--- src/rtl/cache_req_arbiter.sv ---
// Round-robin front end sharing one cache controller port between a fetch and a load/store requester.
// One transaction in flight at a time; a WAIT-state timeout returns an error response.
module cache_req_arbiter #(
    parameter int unsigned ADDR_W  = 32,
    parameter int unsigned DATA_W  = 64,
    parameter int unsigned TIMEOUT = 16
) (
    input  logic              clk,
    input  logic              rst,

    input  logic              req0_valid,
    input  logic              req0_wr,
    input  logic [ADDR_W-1:0] req0_addr,
    input  logic [DATA_W-1:0] req0_wdata,
    output logic              req0_ready,
    output logic              req0_rvalid,
    output logic              req0_hit,
    output logic              req0_err,

    input  logic              req1_valid,
    input  logic              req1_wr,
    input  logic [ADDR_W-1:0] req1_addr,
    input  logic [DATA_W-1:0] req1_wdata,
    output logic              req1_ready,
    output logic              req1_rvalid,
    output logic              req1_hit,
    output logic              req1_err,

    output logic [DATA_W-1:0] rd_data,

    output logic              c_rd_en,
    output logic              c_wr_en,
    output logic [ADDR_W-1:0] c_addr,
    output logic [DATA_W-1:0] c_wr_data,
    input  logic              c_done,
    input  logic              c_hit,
    input  logic [DATA_W-1:0] c_rd_data
);

    localparam logic [1:0] StIdle  = 2'd0;
    localparam logic [1:0] StIssue = 2'd1;
    localparam logic [1:0] StWait  = 2'd2;
    localparam logic [1:0] StResp  = 2'd3;

    localparam logic [7:0] CntLast = 8'(TIMEOUT - 1);

    logic [1:0]        state_q, state_d;
    logic              last_grant_q, last_grant_d;
    logic              id_q, id_d;
    logic              wr_q, wr_d;
    logic [ADDR_W-1:0] addr_q, addr_d;
    logic [DATA_W-1:0] wdata_q, wdata_d;
    logic [7:0]        cnt_q, cnt_d;
    logic              hit_q, hit_d;
    logic              err_q, err_d;
    logic [DATA_W-1:0] data_q, data_d;

    logic win_valid;
    logic win_id;
    logic is_idle;
    logic is_resp;

    assign is_idle   = (state_q == StIdle);
    assign is_resp   = (state_q == StResp);
    assign win_valid = req0_valid | req1_valid;
    // On a tie the requester that did not win last time gets the grant.
    assign win_id    = (req0_valid && req1_valid) ? ~last_grant_q : req1_valid;

    always_comb begin
        state_d      = state_q;
        last_grant_d = last_grant_q;
        id_d         = id_q;
        wr_d         = wr_q;
        addr_d       = addr_q;
        wdata_d      = wdata_q;
        cnt_d        = cnt_q;
        hit_d        = hit_q;
        err_d        = err_q;
        data_d       = data_q;
        case (state_q)
            StIdle: begin
                if (win_valid) begin
                    id_d         = win_id;
                    last_grant_d = win_id;
                    wr_d         = win_id ? req1_wr    : req0_wr;
                    addr_d       = win_id ? req1_addr  : req0_addr;
                    wdata_d      = win_id ? req1_wdata : req0_wdata;
                    state_d      = StIssue;
                end
            end
            StIssue: begin
                cnt_d   = '0;
                state_d = StWait;
            end
            StWait: begin
                // Completion on the terminal count beats the timeout.
                if (c_done) begin
                    hit_d   = c_hit;
                    err_d   = 1'b0;
                    data_d  = wr_q ? '0 : c_rd_data;
                    state_d = StResp;
                end else if (cnt_q == CntLast) begin
                    hit_d   = 1'b0;
                    err_d   = 1'b1;
                    data_d  = '0;
                    state_d = StResp;
                end else begin
                    cnt_d = cnt_q + 8'd1;
                end
            end
            StResp: begin
                state_d = StIdle;
            end
            default: state_d = StIdle;
        endcase
    end

    always_ff @(posedge clk) begin
        if (rst) begin
            state_q      <= StIdle;
            last_grant_q <= 1'b1;
            id_q         <= 1'b0;
            wr_q         <= 1'b0;
            addr_q       <= '0;
            wdata_q      <= '0;
            cnt_q        <= '0;
            hit_q        <= 1'b0;
            err_q        <= 1'b0;
            data_q       <= '0;
        end else begin
            state_q      <= state_d;
            last_grant_q <= last_grant_d;
            id_q         <= id_d;
            wr_q         <= wr_d;
            addr_q       <= addr_d;
            wdata_q      <= wdata_d;
            cnt_q        <= cnt_d;
            hit_q        <= hit_d;
            err_q        <= err_d;
            data_q       <= data_d;
        end
    end

    always_comb begin
        req0_ready  = is_idle && win_valid && !win_id;
        req1_ready  = is_idle && win_valid &&  win_id;
        req0_rvalid = is_resp && !id_q;
        req1_rvalid = is_resp &&  id_q;
        req0_hit    = req0_rvalid && hit_q;
        req0_err    = req0_rvalid && err_q;
        req1_hit    = req1_rvalid && hit_q;
        req1_err    = req1_rvalid && err_q;
        rd_data     = is_resp ? data_q : '0;
        c_rd_en     = (state_q == StIssue) && !wr_q;
        c_wr_en     = (state_q == StIssue) &&  wr_q;
        c_addr      = addr_q;
        c_wr_data   = wdata_q;
    end

endmodule
--- config.mk ---
export PLATFORM = ihp-sg13g2
export DESIGN_NAME = cache_req_arbiter
export DESIGN_NICKNAME = d
export VERILOG_FILES = /design/src/rtl/cache_req_arbiter.sv
export SDC_FILE = /design/constraint.sdc
export NUM_CORES = 1
export LEC_CHECK = 0
export BUFFER_PORTS_ARGS = -buffer_cell sg13g2_buf_2
export CAP_MARGIN = 20
export CORE_AREA = 20 20 195 198
export DETAILED_ROUTE_END_ITERATION = 10
export DIE_AREA = 0 0 215 218
export PLACE_DENSITY = 0.95
export SLEW_MARGIN = 20
export SYNTH_ARGS = -nofsm -noshare
export SYNTH_HDL_FRONTEND = slang
export SYNTH_SLANG_ARGS = --single-unit
--- constraint.sdc ---
create_clock -name clk -period 2.1 [get_ports clk]
set_input_delay 0.21 -clock clk [delete_from_list [all_inputs] [get_ports clk]]
set_output_delay 0.21 -clock clk [all_outputs]
set_load 0.02 [all_outputs]
Yosys cells after proc, flatten, opt, wreduce, memory -nomap -nowiden

Cells that the tools add are included.

Register bits: 175
Word-level logic and storage cells: 62
Output and inout bits: 170

Reductions and logical operators: 22
Add/sub/neg operators: 1
Bitwise logic cells: 2
Muxes and demuxes: 19
Equal/unequal tests: 8

Operators with widths:

| operator                                             | count |
|---|---|
| two-way mux 64 bit                                   | 5 |
| two-way mux 32 bit                                   | 1 |
| two-way mux 8 bit                                    | 2 |
| case mux 8 bit (2 select lines)                      | 1 |
| logical AND 1 bit                                    | 12 |
| adder 8 x 1 -> 8 bit (second input constant)         | 1 |
| equality test 8 x 4 -> 1 bit (second input constant) | 1 |
| case mux 2 bit (4 select lines)                      | 1 |
| two-way mux 1 bit                                    | 6 |
| two-way mux 2 bit                                    | 3 |
| != test 2 bit (second input constant)                | 3 |
| AND reduction 2 bit                                  | 3 |
| equality test 2 bit (second input constant)          | 2 |
| nonzero test 2 bit                                   | 2 |
| logical NOT 1 bit                                    | 3 |
| != test 3 bit (second input constant)                | 1 |
| AND reduction 3 bit                                  | 1 |
| equality test 2 x 1 -> 1 bit (second input constant) | 1 |
| logical NOT 2 bit                                    | 1 |
| inverter 1 bit                                       | 1 |
| OR 1 bit                                             | 1 |

Longest topological paths before layout

Gate-level depths: netlist (run 1).

Word-level depth: 4
Mapped depth: 8

Least setup slack after synthesis (run 1)

OpenSTA, ideal clock, no wires.

Path kind: register -> register
From: register cnt_q[4]
To: register data_q[10]
Slack: 1044 ps
Cell stages (with the launch flop): 7
Arrival: 938 ps
Buffers on the path: 2
Period minus slack after synthesis: 1056 ps
Setup time: 119 ps
Cells stage by stage: dfrbpq_1 > or4_1 > o21ai_1 > a21oi_2 > buf_16 > buf_16 > a21o_1

Word-level cells in the longest chain between the ends: 3

RTL lines:

| element                       | line | source |
|---|---|---|
| start: declaration            | 53   | `logic [7:0] cnt_q, cnt_d;` |
| start signal: assignment      | 137  | `cnt_q <= cnt_d;` |
| equality test 8 x 4 -> 1 bit  | 102  | `end else if (cnt_q == CntLast) begin` |
| nonzero test 2 bit (no line)  | n/a  |  |
| AND reduction 2 bit (no line) | n/a  |  |
| end signal: assignment        | 140  | `data_q <= data_d;` |
| end: declaration              | 56   | `logic [DATA_W-1:0] data_q, data_d;` |

Every way passes these cells.
A chain may end at the register's enable or synchronous reset.

Worst setup path after layout (run 1)

From: register state_q[1]
To: output rd_data[32]

Word-level cells in the longest chain between the ends: 2

RTL lines:

| element                  | line | source |
|---|---|---|
| start: declaration       | 47   | `logic [1:0] state_q, state_d;` |
| start signal: assignment | 120  | `state_q <= StIdle;` |
| start signal: assignment | 131  | `state_q <= state_d;` |
| equality test 2 bit      | 64   | `assign is_resp = (state_q == StResp);` |
| two-way mux 64 bit       | 153  | `rd_data = is_resp ? data_q : '0;` |
| end: declaration         | 29   | `output logic [DATA_W-1:0] rd_data,` |

Every way passes these cells.

==> reports/metrics.csv, run 1 <==
metric,value,unit
synth.top_cells.by_count,"dfrbpq_1, and2_1, a21oi_1",
layout-drive-gt1-share,31.5,%
dp_hpwl,37.2,mm
cts_root_buf,buf_8,
grt_max_degree,17,
fin_crit_sh,86.9,%
die_x,215,microns
worstMarginPinSlew,0.480,ns
cts_buffer_depth,3,
syn_inst,853,
syn_avg_cell_area,18.3,sq um
fin_nets,1814,
total_power,9480,uW
setup_viol,0,
top_level_ports,434,
die_height,218,microns
synth_top_cell_by_area,dfrbpq_1,
maxSlewViolCount,0,
max_slew_margin,80.8,%
syn_area,15600,sq um
grt_pass1_vias,8997,
firstDrtPassIters,5,
grt_setup_unrepaired,false,
critPathMaxFanout,8,
vias,9054,
grt_pass1_wl,69.5,mm
regArea,8570,sq um
viasPerCell,5.79,
synth.distinct_cells,31,
synth-main-ff-cell,dfrbpq_1,
cts.clk_slew.worst_paths,0.03,ns
tap_cells,0,
synth_area_leaders,"dfrbpq_1, and2_1, a21oi_1, a21o_1, a22oi_1",
max_freq,0.548,GHz
netlist.area_leader.share,54.9,%
core-area,30400,sq um
fin_crit,1.82,ns
yosysSeqAreaShare,54.9,%
hold_viol,0,
htree_num_levels,5,
cts_tree,built,
grt_use_total,13.1,%
multi_input_area,5760,sq um
postCtsSetupRepairBufs,0,
p_leak,0.701,uW
drcViolationCount,0,
crit_arrival,1.61,ns
hp-class,input port to flop,
fin_skew,0.00808,ns
num_antenna_cells,0,
critPathRequiredTime,1.89,ns
core.rowCount,46,
fanout_violations,1,
overflow,0,
fin_setup_tns,0,ns
wl_per_cell,30.8,microns
clk_latency,0.37,ns
synth_most_common_cell,dfrbpq_1,
clock-sinks,175,
ctsResizeCount,0,
cap_violations,0,
wl,48.1,mm
start_util,51.4,%
peakVddDrop,6.25,mV
cts_made_buffers,49,
p_per_area,428,nW/um^2
critPathKind,flop to output pin,
antenna_found_initial,0,
drt_iter0_markers,689,
worstSetupEndpointType,output pin,
r2r_slack,0.41,ns
status,"finished, violations left",
fillers,1278,
dieArea,46900,sq um
fin_util,72.9,%
syn_to_final_growth,41.7,%
portBuffers,433,
gp_congestion,0.584,
final_antenna_net_count,0,
start_kind,flop,
ys_seq_elements,175,
yosysWarnings,1,
violations,fanout limit,
## area by class of cell
type	count	share of cell area [%]
Tie cell	175	5.74
Multi-Input combinational cell	591	26.0
Sequential cell	175	38.7
Clock inverter	15	0.369
Timing Repair Buffer	554	22.3
Clock buffer	49	6.79
Inverter	4	0.0983
## through the flow
step	instances	setup WS (ns)	area [sq um]	hold WS [ns]
after floorplan	1027	1.04	16900	0.281
after global placement	1487	0.526	20400	0.297
after detailed placement	1488	0.431	20400	0.302
after CTS	1563	0.247	22100	0.000379
after global routing	1563	0.141	22100	0.00109
final	1563	0.275	22100	0.0170
## cells in the final DEF (no fill, tap or decap), types with 6 or more instances in the layout
cell type      synthesis  routed
a21oi_1              136     136
inv_1                  4      19
nor2_1                 9       9
buf_8                 17      34
and3_1                32      32
and2_1               139     139
buf_1                 24     101
dlygate4sd3_1          0      11
dfrbpq_1             175     175
a22oi_1               67      67
buf_2                 22     441
o21ai_1               34      34
a21o_1                64      64
nand2_1               75      75
tiehi                  1     175
buf_16                 7      16
nand3_1                6       6
## what timing repair did
item,in CTS,in global routing
hold endpoints to repair,11,0
hold buffers,11,0
endpoints found under the setup margin,0,0
## logic make-up (layout without fill, tap and decap cells)
group | Yosys count | after routing | share of synthesized area (%)
DFF | 175 | 175 | 54.9
muxes | 1 | 1 | 0.116
and+or+nand+nor | 285 | 285 | 16.6
other | 1 | 175 | 0.0465
buffers and inverters | 86 | 622 | 8.25
xor gates and xnor gates | 2 | 2 | 0.186
AOI/OAI and AO/OA | 303 | 303 | 19.9
## state kept, by name, indices dropped and copies added, names as in the netlist
name          cells
c_addr           32
c_wr_data        64
cnt_q             8
data_q           64
err_q             1
hit_q             1
id_q              1
last_grant_q      1
state_q           2
wr_q              1
## final timing paths
path | from | end | cells past startpoint
setup / recovery | state_q[1]$_SDFFE_PP0P_ | rd_data[32] | 7
hold / removal | req0_wdata[1] | c_wr_data[1]$_SDFFE_PP0P_ | 3
setup reg to reg | state_q[1]$_SDFFE_PP0P_ | data_q[17]$_SDFFE_PP0P_ | 8
hold reg to reg | data_q[2]$_SDFFE_PP0P_ | data_q[2]$_SDFFE_PP0P_ | 1
## per-layer routing
layer	wire (microns)	track usage (%)	vias up
Metal3	19800	18.7	467
Metal4	3650	1.43	15
Metal5	76	0	-
Metal1	-	-	4344
Metal2	24600	34.1	4228
## power breakdown
group	internal (uW)	switching [uW]
Clock	2280	1140
Sequential	4840	102
Combinational	439	674
## worst max-delay path: stages (launching register included)
cell and delay (ns):
dfrbpq_1 0.18, buf_1 0.16, and2_1 0.25, buf_2 0.17
buf_2 0.12, buf_1 0.14, and2_1 0.12, buf_2 0.11
Power figures use the tool's default switching activity.
==> run 2: changes to the inputs <==
- REMOVE_ABC_BUFFERS: not set -> 1
==> run 2 against run 1 <==
  * Clock-buffer cell count did not move
  * Total power about the same
  * Utilization rose by 1.3 points
  * Critical path depth did not move
  * The run still ends with fanout limit unresolved
  * Final area is 1.8% higher
  * First-iteration DRC count is 8.6% higher
  * Sequential cell count unchanged
  * Via count is 1.0% higher
==> reports/metrics.csv, run 2 (synthesis gave the netlist of run 1 again) <==
metric,value,unit,change
status,"finished, violations left",,
violations,fanout limit,,
fin_area,22500,sq um,+1.8%
min_from,req0_wdata[39],,
core.rowCount,46,,unchanged
holdPathEnd,c_wr_data[39]$_SDFFE_PP0P_,,
cts_buffer_depth,3,,unchanged
maxSlewViolCount,0,,unchanged
cts.clk_slew.worst_paths,0.03,ns,about the same
cap_violations,0,,unchanged
cts_made_buffers,49,,unchanged
drt_iter0_markers,748,,+8.6%
final_antenna_net_count,0,,unchanged
gp_congestion,0.626,,+7.2%
die_x,215,microns,unchanged
die_height,218,microns,unchanged
hp-class,input port to flop,,
fin_nets,1836,,+1.2%
grt_pass1_wl,68.7,mm,-1.2%
min_path_cells,3,,unchanged
grt_max_degree,17,,unchanged
grt_setup_unrepaired,false,,
wl,48.2,mm,about the same
dpl_cell_area,20400,sq um,about the same
timing.rr.end,c_wr_data[36]$_SDFFE_PP0P_,,
p_leak,0.684,uW,-2.4%
cts_tree,built,,
dp_worst_setup_slack,0.583,ns,+0.152 ns
p_per_area,421,nW/um^2,-1.7%
max_freq,0.511,GHz,-6.7%
wl_per_cell,30.4,microns,-1.3%
reg2regPathDepth,7,,-1
postCtsSetupRepairBufs,0,,unchanged
drcViolationCount,0,,unchanged
fin_skew,0.0152,ns,+0.00712 ns
layout-drive-gt1-share,30.9,%,-0.69 points
total_power,9480,uW,about the same
clock-sinks,175,,unchanged
clk_latency,0.38,ns,about the same
syn_to_final_growth,44.2,%,
peakVddDrop,5.28,mV,-16%
critPathRequiredTime,1.89,ns,about the same
final_cell_mix,"buf_2, dfrbpq_1, tiehi",,
fin_setup_tns,0,ns,unchanged
worstSetupEndpointType,output pin,,
vias,9145,,+1.0%
tap_cells,0,,unchanged
cts_root_buf,buf_8,,
r2r_slack,0.55,ns,+0.14 ns
core-area,30400,sq um,unchanged
viasPerCell,5.77,,-0.40%
fin_crit,1.96,ns,+0.131 ns
critPathMaxFanout,8,,unchanged
reg2reg_from,state_q[1]$_SDFFE_PP0P_,,
final_common_cell,buf_2,,
overflow,0,,unchanged
grt_pass1_vias,8815,,-2.0%
dieArea,46900,sq um,unchanged
start_util,51.4,%,unchanged
fin_crit_sh,93.1,%,+6.3 points
worstSetupStartpoint,state_q[1]$_SDFFE_PP0P_,,
top_level_ports,434,,unchanged
htree_num_levels,5,,unchanged
start_kind,flop,,
hold_viol,0,,unchanged
fanout_violations,1,,unchanged
grt_use_total,13.2,%,+0.025 points
portBuffers,433,,unchanged
holdWs,0.0255,ns,+0.00844 ns
firstDrtPassIters,5,,unchanged
critPathKind,flop to output pin,,
dp_hpwl,36.7,mm,-1.2%
max_slew_margin,82.7,%,+1.9 points
worstMarginPinSlew,0.433,ns,-0.0471 ns
setup_viol,0,,unchanged
antenna_found_initial,0,,unchanged
num_antenna_cells,0,,unchanged
timing.final.ws_setup,0.144,ns,-0.131 ns
crit_arrival,1.75,ns,+0.14 ns
run 2: cell count changes in the layout (fill, tap and decap cells not counted), sizes merged:
cell         delta
buf             -3
dlygate4sd3    +25
run 2: worst max-delay path by stage:
stage	to	slack, ns	depth (start not counted)
finish	rd_data[21]	0.14	7
global route	rd_data[21]	0.04	7
CTS	rd_data[21]	0.17	7
detailed placement	data_q[44]$_SDFFE_PP0P_	0.58	7
global placement	data_q[25]$_SDFFE_PP0P_	0.65	6
floorplan	c_addr[0]$_SDFFE_PP0P_	0.15	3
run 2: what timing repair did:
| item | in CTS | in global routing |
|---|---|---|
| resized for setup | 0 | 1 |
| hold endpoints to repair | 30 | 6 |
| hold buffers | 30 | 6 |
| endpoints found under the setup margin | 0 | 7 |
run 2: power breakdown:
group,switching (uW),internal [uW]
combinational,662,464
clock,1130,2280
sequential,102,4840
total,1890,7590
run 2: final cells by class:
cell class | instances | area (sq um)
Timing Repair Buffer | 576 | 5330
Tie cell | 175 | 1270
Clock inverter | 15 | 81.6
Sequential cell | 175 | 8570
Clock buffer | 49 | 1500
Multi-Input combinational cell | 591 | 5760
Fill cell | 1256 | 7840
Inverter | 4 | 21.8
run 2: routing by layer:
layer	wire (microns)	vias to the layer above	GRT usage (%)
Metal4	4030	2	1.37
Metal5	5	-	0
Metal1	-	4389	-
Metal2	25300	4218	35.1
Metal3	18800	536	18.0
run 2: metrics by stage:
stage	cells	util, %
finish	1585	74.2
global route	1585	74.2
CTS	1579	73.9
detailed placement	1485	67.0
global placement	1485	67.0
floorplan	945	-
run 2: worst max-delay path, stage by stage (launching register included):
cell,delay [ns]
dfrbpq_1,0.18
buf_1,0.14
and2_2,0.21
buf_1,0.16
buf_1,0.22
buf_1,0.21
and2_1,0.15
buf_2,0.11
==> run 3: changes to the inputs <==
- MAX_ROUTING_LAYER: not set -> Metal4
==> run 3 against run 2 <==
  * The run still ends with fanout limit unresolved
  * Clock-buffer cell count is the same
  * Critical path depth is the same
  * Clock skew is essentially flat
  * Final cell count is the same
  * Setup slack lost 0.0013 ns
  * Sequential power is essentially flat
  * Combinational power is essentially flat
  * Die area is the same
  * Largest power group unchanged
  * Critical endpoint unchanged
  * Non-clock buffer count is the same
  * Sequential cell count is the same
==> reports/metrics.csv, run 3 (synthesis gave the netlist of run 1 again) <==
metric,value,unit,change
status,"finished, violations left",,
violations,fanout limit,,
core.rowCount,46,,unchanged
vias,9141,,-0.044%
dp_worst_setup_slack,0.583,ns,unchanged
setup_viol,0,,unchanged
worstSetupEndpointType,output pin,,
dp_hpwl,36.7,mm,unchanged
max_freq,0.511,GHz,about the same
peakVddDrop,5.30,mV,+0.37%
die_x,215,microns,unchanged
final_common_cell,buf_2,,
drt_iter0_markers,857,,+15%
final_antenna_net_count,0,,unchanged
htree_num_levels,5,,unchanged
holdWs,0.0242,ns,-0.00121 ns
hold_viol,0,,unchanged
top_level_ports,434,,unchanged
hp-class,input port to flop,,
cts_buffer_depth,3,,unchanged
layout-drive-gt1-share,30.9,%,unchanged
max_slew_margin,83.1,%,+0.33 points
grt_use_total,18.2,%,+5.0 points
clk_latency,0.38,ns,about the same
gp_congestion,0.789,,+26%
clock-sinks,175,,unchanged
core-area,30400,sq um,unchanged
timing.final.ws_setup,0.143,ns,-0.00129 ns
fin_crit_sh,93.2,%,about the same
start_kind,flop,,
drcViolationCount,0,,unchanged
worstMarginPinSlew,0.425,ns,-0.00825 ns
portBuffers,433,,unchanged
viasPerCell,5.77,,about the same
die_height,218,microns,unchanged
fin_skew,0.0148,ns,-0.000369 ns
instances_no_fill,1585,,unchanged
fin_setup_tns,0,ns,unchanged
endpoint,rd_data[21],,
grt_setup_unrepaired,false,,
syn_to_final_growth,44.2,%,unchanged
critPathMaxFanout,8,,unchanged
wl_per_cell,30.4,microns,-0.15%
cts_root_buf,buf_8,,
tap_cells,0,,unchanged
p_per_area,420,nW/um^2,about the same
grt_max_degree,17,,unchanged
cap_violations,0,,unchanged
overflow,0,,unchanged
critPathKind,flop to output pin,,
reg2reg_from,state_q[1]$_SDFFE_PP0P_,,
fin_crit,1.96,ns,+0.00130 ns
crit_arrival,1.75,ns,about the same
placed_cells,1485,,unchanged
p_leak,0.684,uW,unchanged
worstSetupStartpoint,state_q[1]$_SDFFE_PP0P_,,
total_power,9480,uW,about the same
maxSlewViolCount,0,,unchanged
postCtsSetupRepairBufs,0,,unchanged
final_cell_mix,"buf_2, dfrbpq_1, tiehi",,
critPathRequiredTime,1.89,ns,about the same
num_antenna_cells,0,,unchanged
wl,48.1,mm,-0.15%
cts_tree,built,,
r2r_slack,0.52,ns,-0.03 ns
timing.rr.end,c_wr_data[36]$_SDFFE_PP0P_,,
fanout_violations,1,,unchanged
cts_made_buffers,49,,unchanged
cts.clk_slew.worst_paths,0.03,ns,about the same
fin_nets,1836,,unchanged
grt_pass1_wl,68.8,mm,+0.19%
dieArea,46900,sq um,unchanged
grt_pass1_vias,8914,,+1.1%
reg2regPathDepth,7,,unchanged
antenna_found_initial,0,,unchanged
start_util,51.4,%,unchanged
firstDrtPassIters,5,,unchanged
[run 3: cell counts in the layout (fill, tap and decap cells not counted)]
Identical to the previous run, type by type.
[run 3: final cells by class]
class / count / area (sq um)
flip-flops and latches: 175 / 8570
inverters: 4 / 21.8
repair buffers: 576 / 5330
multi-input cells: 591 / 5760
fillers: 1256 / 7840
clock inverters: 15 / 81.6
clock buffers: 49 / 1500
tie cells: 175 / 1270
[run 3: stage by stage]
step                      area, sq um  utilization [%]
after global routing            22500             74.2
after global placement          20400             67.0
after CTS                       22400             73.9
after detailed placement        20400             67.0
final                           22500             74.2
after floorplan                 15600                -
[run 3: worst min path at each step]
stage	start	cells after the start	slack, ns	end
floorplan	rst	1	0.26	c_addr[10]$_SDFFE_PP0P_
global placement	state_q[1]$_SDFFE_PP0P_	2	0.28	cnt_q[0]$_SDFFE_PP0P_
detailed placement	state_q[1]$_SDFFE_PP0P_	2	0.29	cnt_q[0]$_SDFFE_PP0P_
CTS	req0_addr[9]	3	0.001	c_addr[9]$_SDFFE_PP0P_
global route	req0_addr[15]	3	0.0006	c_addr[15]$_SDFFE_PP0P_
finish	req0_addr[26]	3	0.02	c_addr[26]$_SDFFE_PP0P_
[run 3: critical path, cell delays in order, from the launching register on]
cell,delay (ns)
dfrbpq_1,0.18
buf_1,0.14
and2_2,0.22
buf_1,0.16
buf_1,0.21
buf_1,0.21
and2_1,0.15
buf_2,0.11
[run 3: layer usage]
metal   global-route usage [%]  vias to the layer above  share of wire (%)  wire length [microns]
Metal1                       -                     4392                  -                      -
Metal2                    35.1                     4240                 52                  25200
Metal3                    18.0                      509                 39                  18800
Metal4                    1.49                        0                8.4                   4050
Metal5                       -                        -                  0                      0
[run 3: what timing repair did]
action                                 in CTS  in global routing
endpoints found under the hold margin      30                  6
hold buffers                               30                  6
resized for setup                           0                  1
setup endpoints to repair                   0                  7
[run 3: where the power goes]
part,switching [uW],internal (uW)
combinational,661,464
clock,1120,2280
sequential,102,4840
total,1890,7590
